[src/rtl/flag_unit.sv]
// Z/V/N flag producer for the WISC core.
// Holds the flag register and resolves ID-stage flag hazards.
module flag_unit #(
    parameter bit FWD_EN = 1'b0
) (
    input  logic        clk,
    input  logic        rst_n,
    input  logic        ex_valid,
    input  logic        ex_flush,
    input  logic [3:0]  ex_opcode,
    input  logic [15:0] ex_result,
    input  logic        ex_ovf,
    input  logic        hlt,
    input  logic        id_valid,
    input  logic        id_branch,
    input  logic [2:0]  id_cond,
    output logic [2:0]  flags,
    output logic [2:0]  id_flags,
    output logic        flag_stall,
    output logic [15:0] stall_cnt
);

    logic       is_arith;
    logic       is_zonly;
    logic [2:0] mask;
    logic [2:0] comp;
    logic [2:0] nf;
    logic       wr_en;
    logic       haz;

    assign is_arith = (ex_opcode == 4'b0000) |
                      (ex_opcode == 4'b0001);
    assign is_zonly = (ex_opcode == 4'b0010) |
                      (ex_opcode == 4'b0100) |
                      (ex_opcode == 4'b0101) |
                      (ex_opcode == 4'b0110);

    always_comb begin
        mask = 3'b000;
        unique case (1'b1)
            is_arith: mask = 3'b111;
            is_zonly: mask = 3'b001;
            default:  mask = 3'b000;
        endcase
    end

    // bit order {N, V, Z}
    assign comp  = {ex_result[15], ex_ovf, ex_result == 16'h0000};
    assign nf    = (comp & mask) | (flags & ~mask);
    assign wr_en = ex_valid & ~ex_flush & ~hlt & (|mask);

    assign haz = id_valid & id_branch &
                 (id_cond != 3'b111) & wr_en;

    // outputs are forced quiet while reset is held
    always_comb begin
        flag_stall = 1'b0;
        id_flags   = flags;
        if (!rst_n) begin
            flag_stall = 1'b0;
            id_flags   = 3'b000;
        end else if (FWD_EN) begin
            flag_stall = 1'b0;
            id_flags   = wr_en ? nf : flags;
        end else begin
            flag_stall = haz;
            id_flags   = flags;
        end
    end

    always_ff @(posedge clk or negedge rst_n) begin
        if (!rst_n) begin
            flags <= 3'b000;
        end else if (wr_en) begin
            flags <= nf;
        end
    end

    always_ff @(posedge clk or negedge rst_n) begin
        if (!rst_n) begin
            stall_cnt <= 16'h0000;
        end else if (flag_stall && !hlt &&
                     stall_cnt != 16'hFFFF) begin
            stall_cnt <= stall_cnt + 16'h0001;
        end
    end

endmodule

[config.mk]
export PLATFORM = ihp-sg13g2
export DESIGN_NAME = flag_unit
export DESIGN_NICKNAME = d
export VERILOG_FILES = /design/src/rtl/flag_unit.sv
export SDC_FILE = /design/constraint.sdc
export NUM_CORES = 1
export LEC_CHECK = 0
export ABC_AREA = 1
export BUFFER_PORTS_ARGS = -buffer_cell sg13g2_buf_2
export CORE_ASPECT_RATIO = 0.9
export CORE_MARGIN = 20
export CORE_UTILIZATION = 45
export DETAILED_ROUTE_END_ITERATION = 8
export PLACE_DENSITY = 0.83
export SLEW_MARGIN = 20
export SYNTH_ARGS = -nofsm -noshare
export SYNTH_HDL_FRONTEND = slang
export SYNTH_SLANG_ARGS = --single-unit
[constraint.sdc]
create_clock -name clk -period 2 [get_ports clk]
set_input_delay 0.1 -clock clk [delete_from_list [all_inputs] [get_ports clk]]
set_output_delay 0.1 -clock clk [all_outputs]
set_load 0.05 [all_outputs]
* After elaboration in Yosys (flattened, before gate mapping)
Index checks and enable logic that the tools add are counted.
Storage, ports and cells: flip-flop bits (word level) 19, latch bits 0, bits in writable memories 0, ROM bits 0, input bits 31, output and inout port bits 23, logic and storage cells 35, memories kept 0
Cells by class: add/sub/neg operators 1, multipliers 0, div/mod/pow operators 0, $lt $le $gt $ge 0, eq/ne operators 7, shift-type cells 0, multiplexer cells 3, bitwise logic cells 16, reduce and logical (&&, ||, !) cells 6
Operator list (count):
- $add A16 B1 Y16 const B | 1
- $logic_not A16 Y1 | 1
- $ne A16 B16 Y1 const B | 1
- $eq A4 B3 Y1 const B | 3
- $and A1 B1 Y1 | 6
- $and A3 B3 Y3 | 2
- $pmux W3 S2 | 1
- $eq A4 B1 Y1 const B | 1
- $eq A4 B2 Y1 const B | 1
- $logic_not A4 Y1 | 1
- $or A1 B1 Y1 | 4
- $mux W3 | 1
- $ne A3 B3 Y1 const B | 1
- $not A3 Y3 | 1
- $or A3 B3 Y3 | 1
- $reduce_or A3 Y1 | 1
- $logic_and A1 B1 Y1 | 2
- $not A1 Y1 | 2
- $logic_not A1 Y1 | 1
- $mux W1 | 1

* Longest topological paths before layout
Gate-level depths: netlist of the first run.
depth after elaboration 11, gate-level depth with buffers 11, mapped depth without buffers 10

* Worst setup path after synthesis of the first run
No wires, ideal clock.
path type reg2reg, from register stall_cnt[0], to register stall_cnt[4], library setup time 120 ps, data arrival time 1783 ps, required time 1880 ps, slack 97 ps, cell stages (with the launch flop) 12, buffers on the path 1, clock period less this slack 1903 ps, cell sequence dfrbpq_1 > nand2_2 > nor3_2 > nand4_1 > nor3_2 > nand3_1 > nor3_2 > nand3_1 > nand2_2 > buf_8 > nand2_2 > nand2_1
Between the ends: word-level cells in the longest chain between the ends 2, elaborated cells between the ends (all ways) 3, classes of those cells add/sub (1); eq/ne (1); reduce/logical (1)
Ends and longest elaborated chain:
- start, declared | RTL line 20 | output logic [15:0] stall_cnt
- start signal, assigned | RTL line 84 | stall_cnt <= stall_cnt + 16'h0001;
- parallel branches: the longest is 2 deep, another holds $add A16 B1 Y16
Parallel ways; which one is timed is not known. A chain may end at the register's enable or synchronous reset.

* Worst setup path in the final report of the first run
from register stall_cnt[0], to register stall_cnt[1]
The elaborated chain is that of the path after synthesis.

==> flow_summary.json, run 1 <==
{
  "hold_class": "in2reg",
  "via_per_inst": 5.415,
  "drv_cap": 0,
  "cts_root_buf": "buf_4",
  "relSlewSlack_pct": 90.82,
  "final.period_utilization_pct": 97.08,
  "gp_congestion": 0.6263,
  "postLayoutCoreUtil_pct": 61.82,
  "netlist_area_mm2": 0.001999,
  "required_ns": 2.07,
  "grt_usage_pct": 6.078,
  "postSynthAreaPerCell_um2": 14.81,
  "initial_core_util_pct": 47.17,
  "path_buf_inv": 2,
  "ant_nets": 0,
  "post_cts_resized": 0,
  "min_from": "ex_ovf",
  "layout_setup_ws_ns": 0.05843,
  "max_stage_delay_ns": 0.25,
  "syn_nets": 166,
  "finalNonFillerCells": 205,
  "final_nets": 237,
  "fill_cells": 224,
  "fmax_ghz": 0.5150,
  "yosysWarningCount": 1,
  "drt-total-wl_mm": 4.857,
  "grt_remaining_overflow": 0,
  "synth_cells": 135,
  "pre_cts_ws_ns": 0.03104,
  "worstMarginPinSlew_ns": 0.2302,
  "crit_fanout": 8,
  "drt-initial-drc-count": 110,
  "gr-usage-metal4_pct": 0,
  "antenna_found_initial": 0,
  "cellPowerDensity_mw_per_mm2": 299.8,
  "cp_cell_sequence": "nand2_2 -> nor3_2 -> nand4_1 -> nor3_2 -> nand3_1 -> nor3_2 -> nand3_1 -> buf_1 -> buf_1 -> nand3_1 -> nand2_1",
  "critical_path.endpoint_type": "register",
  "hpwl_mm": 3.929,
  "drv_slew": 0,
  "portBuffers": 53,
  "arrival_ns": 2.01,
  "hold_violations": 0,
  "drv_fanout": 0,
  "status": "finished, final reports clean",
  "hold_slack_ns": 0.1021,
  "peakVddDrop_v": 0.002856,
  "wl_per_cell_um": 23.69,
  "post-route-min-period_ns": 1.942,
  "gr-usage-metal2_pct": 13.45,
  "io_pins": 54,
  "cts.htree.levels": 2,
  "first_global_vias": 1171,
  "placedCellCount": 195,
  "first_pass_iters": 4,
  "numCtsBuffers": 5,
  "r2r_slack_ns": 0.06,
  "cts_tree": "done",
  "critical_path.top_delay_family": "simple AND/OR/NAND/NOR gates",
  "clk_pin_slew_ns": 0.04,
  "core_mm2": 0.004238,
  "holdPathStages": 2,
  "drive_gt1_share_pct": 35.61,
  "multi_input_area_um2": 941.7,
  "fin_setup_tns_ns": 0,
  "cp_slowest_cell": "dfrbpq_1",
  "start_kind": "register",
  "grt.busiest_layer": "Metal2",
  "reg2reg_from": "stall_cnt[0]$_DFFE_PN0P_",
  "clock_sinks": 19,
  "die_w_um": 110.3,
  "num_vias": 1110,
  "p_leak_nw": 116.4,
  "min_to": "flags[1]$_DFFE_PN0P_",
  "ys_seq_area_share_pct": 46.55,
  "ys_ff_latch": 19,
  "die_area_mm2": 0.01138,
  "clock_path_buffers": 2,
  "use_metal3_pct": 11.11,
  "seq_area_um2": 930.8,
  "antennaDiodeCount": 0,
  "r2r-end": "stall_cnt[1]$_DFFE_PN0P_",
  "setup_violations": 0,
  "worst-r2r-cell-count": 11,
  "grt_pass1_wl_mm": 7.545,
  "num_rows": 16,
  "tapCellCount": 0,
  "clk_latency_ns": 0.19,
  "clock_skew_ns": 0.005074,
  "worstSetupPathType": "reg2reg",
  "grt_max_degree": 9,
  "die_y_um": 103.2,
  "synth.distinct_cells": 22,
  "drc": 0,
  "syn_to_final_growth_pct": 31.03
}
## power by group
group / internal [mW] / switching [mW]
combinational: 0.0313 / 0.0458
clock: 0.0933 / 0.0861
sequential: 0.521 / 0.00744
total: 0.646 / 0.139
## worst max path at each step
stage,startpoint,endpoint,slack [ns],cells after the start
6_report,stall_cnt[0]$_DFFE_PN0P_,stall_cnt[1]$_DFFE_PN0P_,0.06,11
2_1_floorplan,stall_cnt[0]$_DFFE_PN0P_,stall_cnt[4]$_DFFE_PN0P_,0.1,11
4_1_cts,stall_cnt[0]$_DFFE_PN0P_,stall_cnt[1]$_DFFE_PN0P_,0.02,11
3_5_place_dp,stall_cnt[0]$_DFFE_PN0P_,stall_cnt[1]$_DFFE_PN0P_,0.03,11
5_1_grt,stall_cnt[0]$_DFFE_PN0P_,stall_cnt[1]$_DFFE_PN0P_,-0.09,11
3_3_place_gp,stall_cnt[0]$_DFFE_PN0P_,stall_cnt[2]$_DFFE_PN0P_,0.22,11
## per-stage QoR
step | power (mW) | area, µm²
2_1_floorplan | 0.5707 | 1999
6_report | 0.7855 | 2620
3_5_place_dp | 0.6120 | 2513
3_3_place_gp | 0.6096 | 2513
5_1_grt | 0.8103 | 2620
4_1_cts | 0.7904 | 2591
## cell usage in the layout (no fill, tap or decap), types with 3 or more instances in the layout
cell      Yosys  routed
buf_4         0       5
nor4_1        4       4
xnor2_1       4       4
nor3_2        3       3
a21oi_1       4       4
buf_2         1      53
nor2b_1       5       5
xor2_1        3       3
buf_1         1      14
inv_1        16      17
nand2_1      24      24
o21ai_1       4       4
nor2_1        5       5
nand2_2      12      12
dfrbpq_1     19      19
nand3_1      20      20
## cell families (layout without fill, tap and decap cells)
group / Yosys count / count (layout) / synth area share (%)
simple gates: 80 / 80 / 36.57
xor+xnor: 7 / 7 / 5.082
flops: 19 / 19 / 46.55
compound gates: 8 / 8 / 3.630
mux: 2 / 2 / 1.815
buf+inv: 19 / 89 / 6.352
## sequential cells by signal, indices dropped and copies added (netlist names)
name / cells
stall_cnt: 16
flags: 3
## what timing repair did
item	4_1_cts	5_1_grt
setup buffers	0	4
hold buffers	0	0
endpoints found under the setup margin	0	11
## metal layers
metal,vias to the layer above,wire length (µm)
Metal5,-,0
Metal4,0,115
Metal3,20,2528
Metal2,494,2213
Metal1,596,-
## final cells by class
class / instances / area share, %
clock buffer: 5 / 2.770
clock inverter: 1 / 0.2078
inverter: 16 / 3.324
multi-input combinational: 97 / 35.94
sequential: 19 / 35.53
timing repair buffer: 67 / 22.23
## cells in the mapped netlist, drive strengths merged
cell     n  area share (%)
mux2     2             1.8
nor2     5             1.8
nand4    2             1.1
dfrbpq  19              47
nor2b    5             2.3
nand3b   1            0.64
nand2   36              15
nand3   20             9.1
buf      3             2.0
xnor2    4             2.9
nor3     5             3.4
and2     1            0.45
nand2b   1            0.45
o21ai    4             1.8
nor4     4             2.2
xor2     3             2.2
inv     16             4.4
a21oi    4             1.8
Power figures use the tool's default switching activity.
==> run 2: changes to the inputs <==
--- a/config.mk
+++ b/config.mk
@@ -7,8 +7,8 @@
 export LEC_CHECK = 0
 export ABC_AREA = 1
 export BUFFER_PORTS_ARGS = -buffer_cell sg13g2_buf_2
+export CAP_MARGIN = 20
 export CORE_ASPECT_RATIO = 0.9
-export CORE_MARGIN = 20
 export CORE_UTILIZATION = 45
 export DETAILED_ROUTE_END_ITERATION = 8
 export PLACE_DENSITY = 0.83
==> run 2 against run 1 <==
Compared with the run above:
- via count up 2.3%
- clock skew shrank 0.0026 ns
- setup slack better by 0.017 ns
- global-route usage up 0.57 points
- worst hold slack better by 0.0058 ns
- flip-flop and latch count stayed put
==> flow_summary.json, run 2 (synthesis results as in run 1) <==
{
  "cellPowerDensity_mw_per_mm2": 298.4,
  "hold_class": "in2reg",
  "clk_latency_ns": 0.18,
  "first_pass_iters": 4,
  "final_cell_area_mm2": 0.002615,
  "cts_tree": "done",
  "hold_violations": 0,
  "grt_max_degree": 9,
  "drive_gt1_share_pct": 36.27,
  "critical_path.endpoint_type": "register",
  "io_pins": 54,
  "hpwl_mm": 3.827,
  "core_mm2": 0.004209,
  "post-route-min-period_ns": 1.925,
  "postLayoutCoreUtil_pct": 62.11,
  "drv_slew": 0,
  "hold_buffers": 0,
  "portBuffers": 53,
  "status": "finished, final reports clean",
  "largest-register": "stall_cnt",
  "layout_commonest_cell": "buf_2",
  "arrival_ns": 2.00,
  "reg.largest.list": "stall_cnt (16), flags (3)",
  "final_nets": 236,
  "drt-initial-drc-count": 92,
  "clock_path_buffers": 2,
  "num_rows": 16,
  "clock_skew_ns": 0.002505,
  "max_stage_delay_ns": 0.25,
  "place_area_mm2": 0.002508,
  "final.period_utilization_pct": 96.24,
  "initial_core_util_pct": 47.50,
  "worst-r2r-cell-count": 11,
  "gp_congestion": 0.6061,
  "fmax_ghz": 0.5195,
  "final_cell_mix": "buf_2 (54), nand2_1 (24), nand3_1 (20)",
  "cts_root_buf": "buf_4",
  "peakVddDrop_v": 0.003757,
  "ant_nets": 0,
  "via_per_inst": 5.564,
  "start_kind": "register",
  "p_leak_nw": 113.2,
  "die_area_mm2": 0.01034,
  "die_w_um": 105.3,
  "antenna_found_initial": 0,
  "antennaDiodeCount": 0,
  "num_vias": 1135,
  "clk_pin_slew_ns": 0.04,
  "required_ns": 2.07,
  "grt_remaining_overflow": 0,
  "wl_per_cell_um": 23.13,
  "cp_slowest_cell": "dfrbpq_1",
  "drc": 0,
  "cts.htree.levels": 2,
  "total_power_mw": 0.7802,
  "relSlewSlack_pct": 91.13,
  "syn_to_final_growth_pct": 30.76,
  "drv_cap": 0,
  "grt_usage_pct": 6.644,
  "worstSetupPathType": "reg2reg",
  "numCtsBuffers": 5,
  "die_y_um": 98.24,
  "clock_sinks": 19,
  "post_cts_resized": 0,
  "drv_fanout": 0,
  "worstMarginPinSlew_ns": 0.2225,
  "largest_reg_flops": 16,
  "holdPathStages": 2,
  "tapCellCount": 0,
  "cp_cell_sequence": "nand2_2 -> nor3_2 -> nand4_1 -> nor3_2 -> nand3_1 -> nor3_2 -> nand3_1 -> buf_1 -> buf_1 -> nand3_1 -> nand2_1",
  "grt_pass1_wl_mm": 7.351,
  "setup_violations": 0,
  "drt-total-wl_mm": 4.718,
  "crit_fanout": 8,
  "first_global_vias": 1140
}
## run 2: what timing repair did
action                                  CTS  global route
endpoints found under the setup margin    0            15
hold endpoints to repair                  0             0
setup buffers                             0             4
## run 2: layer usage
layer / GRT usage, % / vias up / routed length, µm
Metal4: 0 / 0 / 159
Metal3: 11.13 / 34 / 2294
Metal1: - / 594 / -
Metal5: 0 / - / 0
Metal2: 16.04 / 507 / 2264
## run 2: cell type report
| cell class | count | area (µm²) |
|---|---|---|
| Sequential cell | 19 | 930.8 |
| Clock buffer | 5 | 72.58 |
| Clock inverter | 1 | 5.443 |
| Multi-Input combinational cell | 97 | 941.7 |
| Inverter | 16 | 87.09 |
| Fill cell | 226 | 1595 |
| Timing Repair Buffer | 66 | 577.0 |
## run 2: worst paths after layout
kind | from | end | slack, ns
max | stall_cnt[0]$_DFFE_PN0P_ | stall_cnt[3]$_DFFE_PN0P_ | 0.08
min in group asynchronous | rst_n | stall_cnt[8]$_DFFE_PN0P_ | 0.14
max reg2reg | stall_cnt[0]$_DFFE_PN0P_ | stall_cnt[3]$_DFFE_PN0P_ | 0.08
max in group asynchronous | rst_n | stall_cnt[4]$_DFFE_PN0P_ | 1.44
min reg2reg | stall_cnt[12]$_DFFE_PN0P_ | stall_cnt[12]$_DFFE_PN0P_ | 0.33
min | ex_ovf | flags[1]$_DFFE_PN0P_ | 0.11
## run 2: stage by stage
step,hold slack (ns),setup TNS [ns],std cells,worst slack [ns]
after detailed placement,0.2961,0,194,0.02573
after global routing,0.09158,-0.4855,204,-0.06846
final,0.1079,0,204,0.07517
after CTS,0.09909,0,200,0.03956
after global placement,0.2931,0,194,0.2146
after floorplan,0.1970,0,135,0.09666
## run 2: power by group
part | internal, mW | switching, mW
logic | 0.0313 | 0.0456
registers | 0.522 | 0.00747
clock network | 0.0932 | 0.0809
## run 2: worst max-delay path: cells and delay by family (launching register included)
family	cells	cell delay, ns
and+or+nand+nor	9	1.27
buffers and inverters	2	0.30
DFF	1	0.25
==> run 3: changes to the inputs <==
--- a/config.mk
+++ b/config.mk
@@ -12,6 +12,7 @@
 export CORE_UTILIZATION = 45
 export DETAILED_ROUTE_END_ITERATION = 8
 export PLACE_DENSITY = 0.83
+export SETUP_SLACK_MARGIN = 0.5
 export SLEW_MARGIN = 20
 export SYNTH_ARGS = -nofsm -noshare
 export SYNTH_HDL_FRONTEND = slang
==> run 3 against run 2 <==
Compared with the run above:
- die area stayed put
- maximum frequency is 29% higher
- flip-flop and latch count stayed put
- cell area is 7.7% higher
- global-route usage is 0.52 points higher
- setup slack better by 0.43 ns
- routed wire length is 7.7% higher
- clock skew is 0.0043 ns higher
- clock-buffer cell count is 2 higher
- sequential power hardly changed
- largest power group unchanged
==> flow_summary.json, run 3 (synthesis results as in run 1) <==
{
  "status": "finished, final reports clean",
  "drv_cap": 0,
  "layout_commonest_cell": "buf_2",
  "worstSetupStartpoint": "stall_cnt[0]$_DFFE_PN0P_",
  "antennaDiodeCount": 0,
  "final.period_utilization_pct": 74.85,
  "largest_reg_flops": 16,
  "first_global_vias": 1209,
  "worstSetupPathType": "reg2reg",
  "hpwl_mm": 3.846,
  "drt-initial-drc-count": 73,
  "total_power_mw": 0.8003,
  "initial_core_util_pct": 47.50,
  "drv_fanout": 0,
  "cp.depth": 12,
  "setup_violations": 0,
  "arrival_ns": 1.56,
  "reg.largest.list": "stall_cnt (16), flags (3)",
  "core_mm2": 0.004209,
  "pwr-share-seq_pct": 65.9,
  "die_area_mm2": 0.01034,
  "grt_max_degree": 9,
  "fmax_ghz": 0.6680,
  "portBuffers": 53,
  "reg2reg_from": "stall_cnt[0]$_DFFE_PN0P_",
  "critical_path.endpoint_type": "register",
  "first_pass_iters": 4,
  "cts.htree.levels": 2,
  "die_y_um": 98.24,
  "grt_pass1_wl_mm": 7.977,
  "p_leak_nw": 108.2,
  "syn_to_final_growth_pct": 40.83,
  "internal_power_mw": 0.6600,
  "hold_class": "in2reg",
  "antenna_found_initial": 0,
  "via_per_inst": 5.417,
  "clock_sinks": 19,
  "r2r-end": "stall_cnt[1]$_DFFE_PN0P_",
  "min_from": "ex_ovf",
  "cp_cell_sequence": "nand2_2 -> nor3_2 -> nand4_1 -> nor3_2 -> nand3_1 -> nor3_2 -> nand3_1 -> buf_2 -> nand2_2 -> buf_8 -> nand2_2 -> nand2_2",
  "relSlewSlack_pct": 90.90,
  "grt_usage_pct": 7.168,
  "drc": 0,
  "clock_skew_ns": 0.006766,
  "gp_congestion": 0.6293,
  "max_stage_delay_ns": 0.20,
  "ant_nets": 0,
  "r2r_slack_ns": 0.50,
  "clk_pin_slew_ns": 0.04,
  "sw_frac_of_total_pct": 17.51,
  "num_rows": 16,
  "drv_slew": 0,
  "clock_path_buffers": 2,
  "critical_path.top_delay_family": "simple AND/OR/NAND/NOR gates",
  "crit_fanout": 7,
  "final_nets": 248,
  "die_w_um": 105.3,
  "io_pins": 54,
  "path_buf_inv": 2,
  "hold_violations": 0,
  "pwr-share-comb_pct": 10.3,
  "post-route-min-period_ns": 1.497,
  "peakVddDrop_v": 0.004282,
  "grt_remaining_overflow": 0,
  "largest-register": "stall_cnt",
  "worst-r2r-cell-count": 12,
  "wl_per_cell_um": 23.31,
  "cellPowerDensity_mw_per_mm2": 284.2,
  "tapCellCount": 0,
  "rsz0062_at_grt": "true",
  "cp-endpoint": "stall_cnt[1]$_DFFE_PN0P_",
  "final_cell_mix": "buf_2 (57), nand2_2 (24), nand3_1 (20), buf_1 (20)",
  "pwr-share-clk_pct": 23.8,
  "drt-total-wl_mm": 5.082,
  "required_ns": 2.07,
  "drive_gt1_share_pct": 44.95,
  "p_sw_mw": 0.1401,
  "num_vias": 1181,
  "fin_setup_tns_ns": 0,
  "layout_setup_ws_ns": 0.5030,
  "cp_slowest_cell": "dfrbpq_2",
  "numCtsBuffers": 5,
  "cp_common_cell": "nand2_2",
  "worstMarginPinSlew_ns": 0.2281,
  "cts_tree": "done",
  "cts_root_buf": "buf_4",
  "clk_latency_ns": 0.19,
  "pre_cts_ws_ns": 0.09120,
  "start_kind": "register"
}
run 3: cell types whose count changed in the layout (fill, tap and decap cells not counted), sizes merged:
cell	change
buf	+14
run 3: power by group through the flow:
| stage | Combinational, mW | Sequential, mW | Clock (mW) |
|---|---|---|---|
| final | 0.0827 | 0.527 | 0.190 |
| after global routing | 0.0879 | 0.527 | 0.210 |
| after global placement | 0.0758 | 0.535 | 0 |
| after floorplan | 0.0191 | 0.553 | 0 |
| after CTS | 0.0828 | 0.527 | 0.194 |
| after detailed placement | 0.0776 | 0.536 | 0 |
run 3: per-stage QoR:
step                      std cells  hold WS (ns)  cell area (µm²)  util, %
after CTS                       213        0.1028             2727    64.78
after floorplan                 135        0.1970             2007        -
after global placement          194        0.2886             2515    59.74
final                           218        0.1076             2816    66.90
after global routing            218       0.09434             2816    66.90
after detailed placement        194        0.2952             2515    59.74
run 3: worst register-to-register path, stage delays in order (launching register included):
cell and delay (ns):
dfrbpq_2 0.20, nand2_2 0.06, nor3_2 0.09, nand4_1 0.18, nor3_2 0.13, nand3_1 0.13, nor3_2 0.12, nand3_1 0.12
buf_2 0.11, nand2_2 0.06, buf_8 0.10, nand2_2 0.05, nand2_2 0.03
run 3: repair_timing:
action,4_1_cts,5_1_grt
endpoints found under the hold margin,0,0
gates resized for setup,7,17
setup buffers,11,5
pin swaps,7,6
endpoints found under the setup margin,16,17
gates cloned,0,0
hold buffers,0,0
run 3: worst min path at each step:
stage,slack (ns),to,cells past startpoint
2_1_floorplan,0.20,flags[0]$_DFFE_PN0P_,0
3_3_place_gp,0.29,stall_cnt[8]$_DFFE_PN0P_,2
3_5_place_dp,0.30,flags[1]$_DFFE_PN0P_,2
4_1_cts,0.10,flags[1]$_DFFE_PN0P_,2
5_1_grt,0.09,flags[1]$_DFFE_PN0P_,2
6_report,0.11,flags[1]$_DFFE_PN0P_,2
run 3: routing by layer:
layer / global-route usage (%) / vias up / routed length (µm)
Metal3: 11.77 / 48 / 2370
Metal4: 0.1437 / 0 / 207
Metal5: 0 / - / 0
Metal2: 17.48 / 509 / 2505
Metal1: - / 624 / -
run 3: cell type report:
cell class	count	area [µm²]
inverters	16	90.72
multi-input cells	97	985.2
fillers	202	1393
repair buffers	78	709.4
clock buffers	7	87.09
clock inverters	1	5.443
flip-flops and latches	19	938.0
